<file path="src/rtl/tsp16_pkg.sv">
// Shared TSP16 definitions: opcode encodings, instruction field positions,
// and the opcode -> "writes rd" classification used by the writeback stage.
package tsp16_pkg;

  localparam logic [3:0] OP_NOP   = 4'h0;
  localparam logic [3:0] OP_ADD   = 4'h1;
  localparam logic [3:0] OP_SUB   = 4'h2;
  localparam logic [3:0] OP_AND   = 4'h3;
  localparam logic [3:0] OP_LOAD  = 4'h4;
  localparam logic [3:0] OP_STORE = 4'h5;
  localparam logic [3:0] OP_BR    = 4'h6;
  localparam logic [3:0] OP_JMP   = 4'h7;
  localparam logic [3:0] OP_OR    = 4'h8;
  localparam logic [3:0] OP_XOR   = 4'h9;
  localparam logic [3:0] OP_SHL   = 4'hA;
  localparam logic [3:0] OP_LI    = 4'hB;
  localparam logic [3:0] OP_HALT  = 4'hF;

  // Instruction word layout: opcode | rd | rs1 | rs2
  localparam int OPC_MSB = 15;
  localparam int OPC_LSB = 12;
  localparam int RD_MSB  = 11;
  localparam int RD_LSB  = 8;
  localparam int RS1_MSB = 7;
  localparam int RS1_LSB = 4;
  localparam int RS2_MSB = 3;
  localparam int RS2_LSB = 0;

  typedef struct packed {
    logic [3:0] opcode;
    logic [3:0] rd;
    logic [3:0] rs1;
    logic [3:0] rs2;
  } instr_t;

  // True for opcodes whose result lands in rd; reserved codes and HALT never write.
  function automatic logic writes_rd(input logic [3:0] opcode);
    case (opcode)
      OP_ADD, OP_SUB, OP_AND, OP_LOAD,
      OP_OR, OP_XOR, OP_SHL, OP_LI: writes_rd = 1'b1;
      default:                      writes_rd = 1'b0;
    endcase
  endfunction

endpackage

</file>
<file path="src/rtl/regfile_2r1w.sv">
// Architectural register file: NUM_RD combinational read ports with
// same-cycle write bypass, one synchronous write port, r0 hardwired to zero.
module regfile_2r1w #(
  parameter int NUM_REGS = 16,
  parameter int DATA_W   = 16,
  parameter int NUM_RD   = 2,
  parameter int AW       = $clog2(NUM_REGS)
) (
  input  logic                           clk,
  input  logic                           reset,
  input  logic                           wr_en,
  input  logic [AW-1:0]                  wr_addr,
  input  logic [DATA_W-1:0]              wr_data,
  input  logic [NUM_RD-1:0][AW-1:0]      rd_addr,
  output logic [NUM_RD-1:0][DATA_W-1:0]  rd_data
);

  logic [NUM_REGS-1:0][DATA_W-1:0] mem;

  // Storage update; r0 is never written so it stays at its reset value.
  always_ff @(posedge clk) begin
    if (reset) begin
      mem <= '0;
    end else if (wr_en && wr_addr != '0) begin
      mem[wr_addr] <= wr_data;
    end
  end

  // Read ports: zero for r0, in-flight write data on address match, else array.
  for (genvar p = 0; p < NUM_RD; p++) begin : g_rd
    assign rd_data[p] = (rd_addr[p] == '0)                  ? '0      :
                        (wr_en && rd_addr[p] == wr_addr)    ? wr_data :
                                                              mem[rd_addr[p]];
  end

endmodule

</file>
<file path="src/rtl/pipeline_writeback.sv">
// TSP16 writeback stage: commits memory-stage results into the register file,
// registers the retired instruction for forwarding, counts retirements and
// freezes architectural state once HALT retires.
module pipeline_writeback
  import tsp16_pkg::*;
#(
  parameter int DATA_W   = 16,
  parameter int NUM_REGS = 16,
  parameter int COUNT_W  = 16
) (
  input  logic               clk,
  input  logic               reset,
  input  logic               memory_done,
  input  logic               memory_is_dependent,
  input  logic [DATA_W-1:0]  memory_result,
  input  logic [15:0]        memory_instr,
  input  logic [3:0]         rs1_addr,
  input  logic [3:0]         rs2_addr,
  output logic [DATA_W-1:0]  rs1_data,
  output logic [DATA_W-1:0]  rs2_data,
  output logic               writeback_done,
  output logic               writeback_is_dependent,
  output logic [DATA_W-1:0]  writeback_result,
  output logic [15:0]        writeback_instr,
  output logic [COUNT_W-1:0] retired_count,
  output logic               halted
);

  localparam int AW = $clog2(NUM_REGS);

  logic [3:0] opcode;
  logic [3:0] rd;
  logic       commit;
  logic       wr_en;

  logic [1:0][AW-1:0]     rd_addr;
  logic [1:0][DATA_W-1:0] rd_data;

  assign opcode = memory_instr[OPC_MSB:OPC_LSB];
  assign rd     = memory_instr[RD_MSB:RD_LSB];

  // Once halted nothing else retires; r0 writes are dropped before the array.
  assign commit = memory_done & ~halted;
  assign wr_en  = commit & writes_rd(opcode) & (rd != 4'd0);

  assign rd_addr[0] = rs1_addr[AW-1:0];
  assign rd_addr[1] = rs2_addr[AW-1:0];
  assign rs1_data   = rd_data[0];
  assign rs2_data   = rd_data[1];

  regfile_2r1w #(
    .NUM_REGS (NUM_REGS),
    .DATA_W   (DATA_W),
    .NUM_RD   (2),
    .AW       (AW)
  ) u_regfile (
    .clk     (clk),
    .reset   (reset),
    .wr_en   (wr_en),
    .wr_addr (rd[AW-1:0]),
    .wr_data (memory_result),
    .rd_addr (rd_addr),
    .rd_data (rd_data)
  );

  // Forwarding registers: copy the retiring instruction, bubble to zero otherwise.
  always_ff @(posedge clk) begin
    if (reset) begin
      writeback_done         <= 1'b0;
      writeback_is_dependent <= 1'b0;
      writeback_result       <= '0;
      writeback_instr        <= '0;
    end else if (commit) begin
      writeback_done         <= 1'b1;
      writeback_is_dependent <= memory_is_dependent;
      writeback_result       <= memory_result;
      writeback_instr        <= memory_instr;
    end else begin
      writeback_done         <= 1'b0;
      writeback_is_dependent <= 1'b0;
      writeback_result       <= '0;
      writeback_instr        <= '0;
    end
  end

  // Retirement counter wraps naturally; HALT is counted, later work is not.
  always_ff @(posedge clk) begin
    if (reset) begin
      retired_count <= '0;
    end else if (commit) begin
      retired_count <= retired_count + 1'b1;
    end
  end

  // Sticky halt flag, cleared only by reset.
  always_ff @(posedge clk) begin
    if (reset) begin
      halted <= 1'b0;
    end else if (commit && opcode == OP_HALT) begin
      halted <= 1'b1;
    end
  end

endmodule

</file>
<file path="config.mk">
export PLATFORM = ihp-sg13g2
export DESIGN_NAME = pipeline_writeback
export DESIGN_NICKNAME = d
export VERILOG_FILES = /design/src/rtl/tsp16_pkg.sv /design/src/rtl/regfile_2r1w.sv /design/src/rtl/pipeline_writeback.sv
export SDC_FILE = /design/constraint.sdc
export NUM_CORES = 1
export LEC_CHECK = 0
export BUFFER_PORTS_ARGS = -buffer_cell sg13g2_buf_2
export CELL_PAD_IN_SITES_DETAIL_PLACEMENT = 0
export CELL_PAD_IN_SITES_GLOBAL_PLACEMENT = 1
export CORE_MARGIN = 22
export CORE_UTILIZATION = 54
export CTS_CLUSTER_DIAMETER = 200
export DETAILED_ROUTE_END_ITERATION = 8
export PLACE_DENSITY_LB_ADDON = 0.12
export SKIP_CTS_REPAIR_TIMING = 1
export SLEW_MARGIN = 15
export SYNTH_ARGS = -nofsm -noshare
export SYNTH_HDL_FRONTEND = slang
export SYNTH_SLANG_ARGS = --single-unit
</file>
<file path="constraint.sdc">
create_clock -name clk -period 2.1 [get_ports clk]
set_clock_uncertainty 0.1 [all_clocks]
set_input_delay 0.21 -clock clk [delete_from_list [all_inputs] [get_ports clk]]
set_output_delay 0.21 -clock clk [all_outputs]
set_load 0.02 [all_outputs]
</file>
# Word-level counts from Yosys, hierarchy flattened
# Memories as Yosys holds them, arrays and structs flattened.
# Cells that the tools add are included.
# W data, S select, Z words.
# word_totals
romBits	16
reg_bits	307
memories	1
# classes
eq_ne	3
add_sub_neg	1
n_mux	12
bitwise	5
reduce_logical	9
order_cmp	4
# mem_list
memory	depth	word_bits	read_ports	rd_ports_with_merged_regs	write_ports	line_no	text
(name not given)	16	1	1	0	0	tsp16_pkg.sv:38	case (opcode)
# ops
operator	count
$bwmux W256	1
$bmux W16 S4	2
$mux W16	7
$demux W16 S4	1
$add A16 B1 Y16 const B	1
$lt A4 B5 Y1 const B	3
$eq A4 B4 Y1	2
$logic_not A4 Y1	2
$logic_and A1 B1 Y1	5
$eq A4 B4 Y1 const B	1
$ge A4 B1 Y1 const B	1
$reduce_bool A4 Y1	1
$and A1 B1 Y1	3
$not A1 Y1	2
$reduce_or A2 Y1	1
$mux W1	1

# Logic depth before layout (Yosys ltp)
# Gate-level depths: netlist of the first run.
# depth
depth_word	7
ltp_mapped	9
ltp_nobuf	5

# Hierarchy
# From an unflattened synthesis of the first run, not the netlist that was laid out.
# unflattened
cells_unflattened	1737
area_unflattened_um2	31458.0
# modules_own_cells
mod	cells_per_inst	instances	area_each_um2	seq_area_each_um2
regfile_2r1w	1571	1	27840.1	11757.3
pipeline_writeback	166	1	3617.9	2498.4

# Least setup slack after synthesis of the first run
# Ideal clock, no wire load.
# synth_timing
path_kind	input -> output
start	input rs2_addr[0]
end	output rs2_data[10]
required_time_ns	1.790
arrival_ns	1.126
path_buffers	3
slack_ns	0.664
stages	6
cell_sequence	buf_8 buf_8 buf_2 mux4_1 a221oi_1 a21oi_1
# synth_between
elab_chain_len	4
word_cells_on_any_way	7
# synth_rtl
element	line_no	text
from (decl)	pipeline_writeback.sv:18	input logic [3:0] rs2_addr,
$bmux W16 S4 or $eq A4 B4 Y1 (tied branches)	regfile_2r1w.sv:33, regfile_2r1w.sv:32	
$mux W16 (not written as such) or $logic_and A1 B1 Y1 (tied branches)	regfile_2r1w.sv:33, regfile_2r1w.sv:32	
$mux W16	regfile_2r1w.sv:32	(wr_en && rd_addr[p] == wr_addr) ? wr_data :
$mux W16 (*)	regfile_2r1w.sv:31	assign rd_data[p] = (rd_addr[p] == '0) ? '0 :
to (decl)	pipeline_writeback.sv:20	output logic [DATA_W-1:0] rs2_data,
# Mark *: on every way between the ends. The rest lies on a longest branch, timed or not. The select of a mux whose other input is x is not followed.

# Worst setup path after layout of the first run
# layout_timing
start	register halted
end	output rs1_data[11]
# layout_between
elab_chain_len	7
# layout_rtl
element	line_no	text
from (decl)	pipeline_writeback.sv:26	output logic halted
from (signal assigned)	pipeline_writeback.sv:98	halted <= 1'b0;
from (signal assigned)	pipeline_writeback.sv:100	halted <= 1'b1;
$not A1 Y1	pipeline_writeback.sv:43	assign commit = memory_done & ~halted;
$and A1 B1 Y1	pipeline_writeback.sv:43	
$and A1 B1 Y1 (2 in a row)	pipeline_writeback.sv:44	assign wr_en = commit & writes_rd(opcode) & (rd != 4'd0);
$logic_and A1 B1 Y1	regfile_2r1w.sv:32	
$mux W16	regfile_2r1w.sv:32	
$mux W16	regfile_2r1w.sv:31	
to (decl)	pipeline_writeback.sv:19	output logic [DATA_W-1:0] rs1_data,
# No other way between the ends.

==> results of run 1 <==
==> critical path: stages, from the launching register on <==
cell	delay, ns
dfrbpq_1	0.20
nor2b_1	0.24
and4_1	0.32
buf_2	0.18
buf_2	0.15
a22oi_1	0.14
buf_2	0.14
==> cell families (layout without fill, tap and decap cells) <==
group,after synthesis,count (layout),synth area share
xor+xnor,25,25,0.0118
mux,144,144,0.126
other cells,1,291,0.000236
flops,291,291,0.463
compound gates,355,355,0.114
buf+inv,223,461,0.0991
simple gates,525,525,0.185
==> how the worst max path moves through the flow <==
stage                                start                 end  slack (ns)  cells past startpoint
after floorplan                rs2_addr[0]        rs2_data[10]        0.66                      6
after global placement    memory_instr[12]  u_regfile.mem[199]        0.17                     10
after detailed placement  memory_instr[12]  u_regfile.mem[199]        0.16                     10
after CTS                           halted         rs2_data[1]        0.09                      5
after global routing                halted        rs1_data[13]        0.01                      7
final                               halted        rs1_data[11]        0.13                      6
==> cell type report <==
cell class	instances	area [sq um]
repair buffers	402	3470
tie cells	291	2110
clock buffers	50	2070
multi-input cells	1049	13400
flip-flops and latches	291	14300
inverters	9	49.0
fillers	2785	20500
==> power groups by stage <==
stage          Clock (W)  Combinational [W]  Sequential [W]
2_1_floorplan          0           0.000697         0.00768
3_3_place_gp           0           0.000907         0.00767
3_5_place_dp           0           0.000911         0.00768
4_1_cts          0.00485           0.000915         0.00761
5_1_grt          0.00504            0.00102         0.00762
6_report         0.00484           0.000953         0.00761
==> flip-flops by register name, summed over array words and instances (netlist names) <==
name,count
writeback_result,16
writeback_instr,16
u_regfile.mem,240
writeback_done,1
writeback_is_dependent,1
retired_count,16
halted,1
==> cells in the mapped netlist (all sizes together) <==
cell type and number:
a22oi 27, and4 3, a21oi 18, o21ai 269, nand3b 250, buf 214, nor4 3, xnor2 5
inv 9, and2 37, mux4 64, nand2 20, mux2 80, dfrbpq 291, nor3 11, or2 4
nor2b 24, a221oi 41, tiehi 1, xor2 20, nand2b 46, nor2 42, nand4 27, nand3 58
==> per-stage QoR <==
stage	power (W)	std cells	worst slack, ns
after floorplan	0.00838	1854	0.664
after global placement	0.00858	2022	0.165
after detailed placement	0.00859	2022	0.159
after CTS	0.0134	2072	0.0906
after global routing	0.0137	2092	0.0104
final	0.0134	2092	0.126
==> layer usage <==
metal	share of wire	vias up	track usage
Metal1	-	6763	-
Metal2	0.47	6417	0.249
Metal3	0.50	321	0.202
Metal4	0.032	9	0.00145
Metal5	0.00089	-	0
==> summary.md, run 1 <==
| Metric | Value |
|---|---|
| Total gr overflow | 0 |
| First-pass GRT wire length | approximately 100,000 microns |
| Final Cell Area | approximately 35,000 sq um |
| Power density cells | around 380 nW/um^2 |
| Internal power | 0.0112 W |
| DRT antenna net count | 0 |
| Largest net degree at the start of global routing | 9 |
| Skew-Pair Late Insertion Delay | a little over 0.3 ns |
| Via density | approximately 6.5 |
| R2r startpoint | halted |
| R2r setup slk | approximately 0.47 ns |
| Top cells by area, synth | dfrbpq_1 (46%), nand3b_1 (10%), o21ai_1 (7.9%) |
| Synthesized area | around 30,000 sq um |
| Measured slew at the worst slew-check pin | between 0.3 and 0.4 ns |
| Chip height | 283 microns |
| 1st-pass router iterations | 5 |
| I/O pins | around 130 |
| Min-delay src | memory_result[3] |
| CP Launch Type | flop |
| CTS clk-pin slew, worst paths | 0.03 ns |
| Vias | ~14,000 |
| Status | completed |
| Diodes inserted | 0 |
| Sw frac | 0.168 |
| Layout Utilization | 0.633 |
| Worst setup path class | flop to output port |
| Crit share post-route | 0.940 |
| Initial antenna violation count | 0 |
| Post-synth top area share | 0.463 |
| Fmax | ~0.51 GHz |
| CTS tree | done |
| Mapped Cells | 1,564 |
| WHS Endpoint | writeback_result[3] |
| Post-layout min period | a little under 2 ns |
| Wl on Metal2 | 33,300 microns |
| Layout area overhead | 15.1% |
| Starting Density | 0.550 |
| Clk sinks | 291 |
| VDD IR max | between 0.01 and 0.015 V |
| Port Buffers | 126 |
| Total track usage | 0.112 |
| Number of global-route vias before repair | between 10,000 and 15,000 |
| Longest Clk Path Bufs | 3 |
| Placeable Area | 55,900 sq um |
| Detailed Route WL | 70,700 microns |
| DR WL Metal4 | 2270 microns |
| RSZ-0062 raised after global routing | false |
| Req. time, crit path | 1.79 ns |
| Most frequent cells in the layout | dfrbpq_1 (291), tiehi (291), o21ai_1 (269) |
| Drt wl/cell | ~34 microns |
| CTS Buf Count | between 40 and 50 |
| Worst EP arrival | between 1.5 and 2 ns |
| Static Leak | between 1000 and 1500 nW |
| Placed Instance Area | between 30,000 and 40,000 sq um |
| Sw power | about 0.0022 W |
| Die area | ~80,000 sq um |
| Comb power frac | 0.071 |
| Register area share after synthesis | 0.463 |
| Share of layout cells above drive strength 1 | 0.112 |
| Unique masters post-synth | 33 |
| Clock network power share | 0.361 |
| Post-Synthesis Mean Instance Area | roughly 20 sq um |
| Final net count | ~2,100 |
| Hold Path Class | primary input to flop |
| Final hold vios | 0 |
| FF+latch count, synth | around 290 |
| R2r worst-path depth | 7 |
| DR DRC count | 0 |
| Biggest area consumer among synthesized cells | dfrbpq_1 |
| Critical path peak fanout | 8 |
| TNS Setup | 0 ns |
| Reg2reg end | u_regfile.mem[237] |
| Synth Warn # | 1 |
| WHS Path Cells | 3 |
| Relative slew slack | 0.845 |
| Flop pwr share | 0.568 |
| Initial drt markers | 821 |
| Metal3 routed WL | between 30,000 and 40,000 microns |
| Final setup violation count | 0 |
| Max cap viols | 0 |
| CP Capture Type | output port |
| Max-slew violation count | 0 |
| FP Rows | just over 60 |
| DPL Wire Length | roughly 54,000 microns |
| Hold_ws | between 0.015 and 0.02 ns |
| Routability Congestion | roughly 0.57 |
| Die width | ~280 microns |
| Root Driver | buf_8 |
| H-tree levels | 3 |
| Max-fanout violation count | 0 |
| Well Taps | 0 |
Power figures use the tool's default switching activity.
==> run 2, diff against run 1 <==
==> constraint.sdc (replaced) <==
create_clock -name clk -period 2.1 [get_ports clk]
set_clock_uncertainty 0.1 [all_clocks]
set_input_delay 0 -clock clk [delete_from_list [all_inputs] [get_ports clk]]
set_output_delay 0 -clock clk [all_outputs]
set_load 0.02 [all_outputs]
==> summary.md, run 2 (synthesized netlist as in run 1, its figures left out) <==
| Metric | Value |
|---|---|
| Longest Clk Path Bufs | 3 |
| Starting Density | 0.550 |
| CP Buf/Inv Count | 5 |
| Die width | 283 microns |
| WHS Path Cells | 3 |
| Static Leak | about 1500 nW |
| Max cap viols | 0 |
| I/O pins | roughly 130 |
| Final Non-Filler Cells | 2,087 |
| R2r worst-path depth | 6 |
| Vias | around 13,000 |
| R2r startpoint | halted |
| Initial drt markers | just over 800 |
| Diodes inserted | 0 |
| Post-layout min period | 1.91 ns |
| VDD IR max | ~0.0076 V |
| H-tree levels | 3 |
| Share of layout cells above drive strength 1 | 0.106 |
| Number of global-route vias before repair | between 10,000 and 15,000 |
| FP Rows | 62 |
| Port Buffers | approximately 130 |
| TNS Setup | 0 ns |
| Measured slew at the worst slew-check pin | roughly 0.58 ns |
| Most frequent cells in the layout | dfrbpq_1 (291), tiehi (291), o21ai_1 (269) |
| Req. time, crit path | about 2.2 ns |
| Reg2reg end | u_regfile.mem[86] |
| DR DRC count | 0 |
| Worst EP arrival | between 1.5 and 2 ns |
| Chip height | 283 microns |
| CP top delay family | buffers and inverters |
| CP Capture Type | flop |
| RSZ-0062 raised after global routing | false |
| DRT antenna net count | 0 |
| Well Taps | 0 |
| Largest net degree at the start of global routing | 9 |
| Max-slew violation count | 0 |
| Final hold vios | 0 |
| Placed Instance Area | 32,800 sq um |
| CTS Buf Count | between 40 and 50 |
| 1st-pass router iterations | 5 |
| Total gr overflow | 0 |
| Tot Pwr | approximately 0.013 W |
| Critical path peak fanout | 8 |
| Crit share post-route | 0.911 |
| Crit path top cell by count | buf_1 |
| Via density | approximately 6.4 |
| Layout Utilization | 0.635 |
| First-pass GRT wire length | between 100,000 and 150,000 microns |
| WHS Endpoint | writeback_instr[4] |
| Status | completed |
| Final Cell Area | 35,500 sq um |
| Critical path, cell by cell | dlygate4sd3_1, buf_2, nor3_2, xnor2_1, buf_1, buf_1, nand3_1, buf_1, nand3b_1, o21ai_1 |
| R2r setup slk | approximately 0.32 ns |
| Placeable Area | 55,900 sq um |
| Final net count | 2,129 |
| CTS clk-pin slew, worst paths | 0.03 ns |
| Skew-Pair Late Insertion Delay | ~0.31 ns |
| Relative slew slack | 0.769 |
| Clk sinks | ~290 |
| CP Launch Type | primary input |
| CTS tree | done |
| Final setup violation count | 0 |
| Initial antenna violation count | 0 |
| Power density cells | around 380 nW/um^2 |
| Placed Cells | between 1,500 and 2,000 |
| Total track usage | 0.111 |
| Worst setup path class | primary input to flop |
| Critical Path Start | memory_instr[13] |
| DPL Wire Length | between 50,000 and 60,000 microns |
| Die area | 79,900 sq um |
| Routability Congestion | 0.571 |
| Hold Path Class | primary input to flop |
| Min-delay src | memory_instr[4] |
| Top reg by flops | u_regfile.mem |
| Number of flip-flops in the largest register | 240 |
| Detailed Route WL | approximately 71,000 microns |
| Root Driver | buf_8 |
| Drt wl/cell | about 34 microns |
| Layout area overhead | 15.4% |
| Largest stage delay, worst path | about 0.43 ns |
| Critical path's slowest cell | nand3_1 |
| Fmax | ~0.52 GHz |
| Max-fanout violation count | 0 |
## run 2: changes by cell type in the layout (fill, tap and decap cells not counted), sizes merged
cell and change:
dlygate4sd3 +19, buf -24
## run 2: area by class of cell
type / count / area, sq um
Fill cell: 2729 / 20400
Sequential cell: 291 / 14300
Multi-Input combinational cell: 1049 / 13400
Timing Repair Buffer: 397 / 3550
Tie cell: 291 / 2110
Clock buffer: 50 / 2070
Inverter: 9 / 49.0
## run 2: metrics by stage
| stage | hold WS (ns) | worst slack [ns] |
|---|---|---|
| after floorplan | -0.0135 | 0.805 |
| after global placement | 0.0511 | 0.318 |
| after detailed placement | 0.0526 | 0.247 |
| after CTS | -0.292 | 0.0186 |
| after global routing | 0.0871 | 0.0382 |
| final | 0.128 | 0.187 |
## run 2: worst max-delay path by stage
| stage | to | slack [ns] | depth (start not counted) |
|---|---|---|---|
| 6_report | u_regfile.mem[229] | 0.19 | 10 |
| 3_5_place_dp | u_regfile.mem[154] | 0.25 | 9 |
| 5_1_grt | u_regfile.mem[151] | 0.04 | 10 |
| 4_1_cts | rs2_data[9] | 0.02 | 7 |
| 3_3_place_gp | u_regfile.mem[229] | 0.32 | 9 |
| 2_1_floorplan | retired_count[12] | 0.81 | 8 |
## run 2: layer usage
| layer | global-route usage | wire length (microns) |
|---|---|---|
| Metal2 | 0.257 | 35000 |
| Metal3 | 0.194 | 33900 |
| Metal4 | 0.000322 | 2140 |
| Metal5 | 0 | 150 |
## run 2: power by group
part / total (W) / internal [W] / switching [W]
combinational: 0.000971 / 0.000440 / 0.000530
clock: 0.00483 / 0.00314 / 0.00169
sequential: 0.00761 / 0.00759 / 0.0000254
## run 2: worst register-to-register path: cells and delay by family (launching register included)
kind,cells,stage delay [ns]
flops,1,0.19
simple gates,4,1.04
buf+inv,1,0.25
compound gates,1,0.06
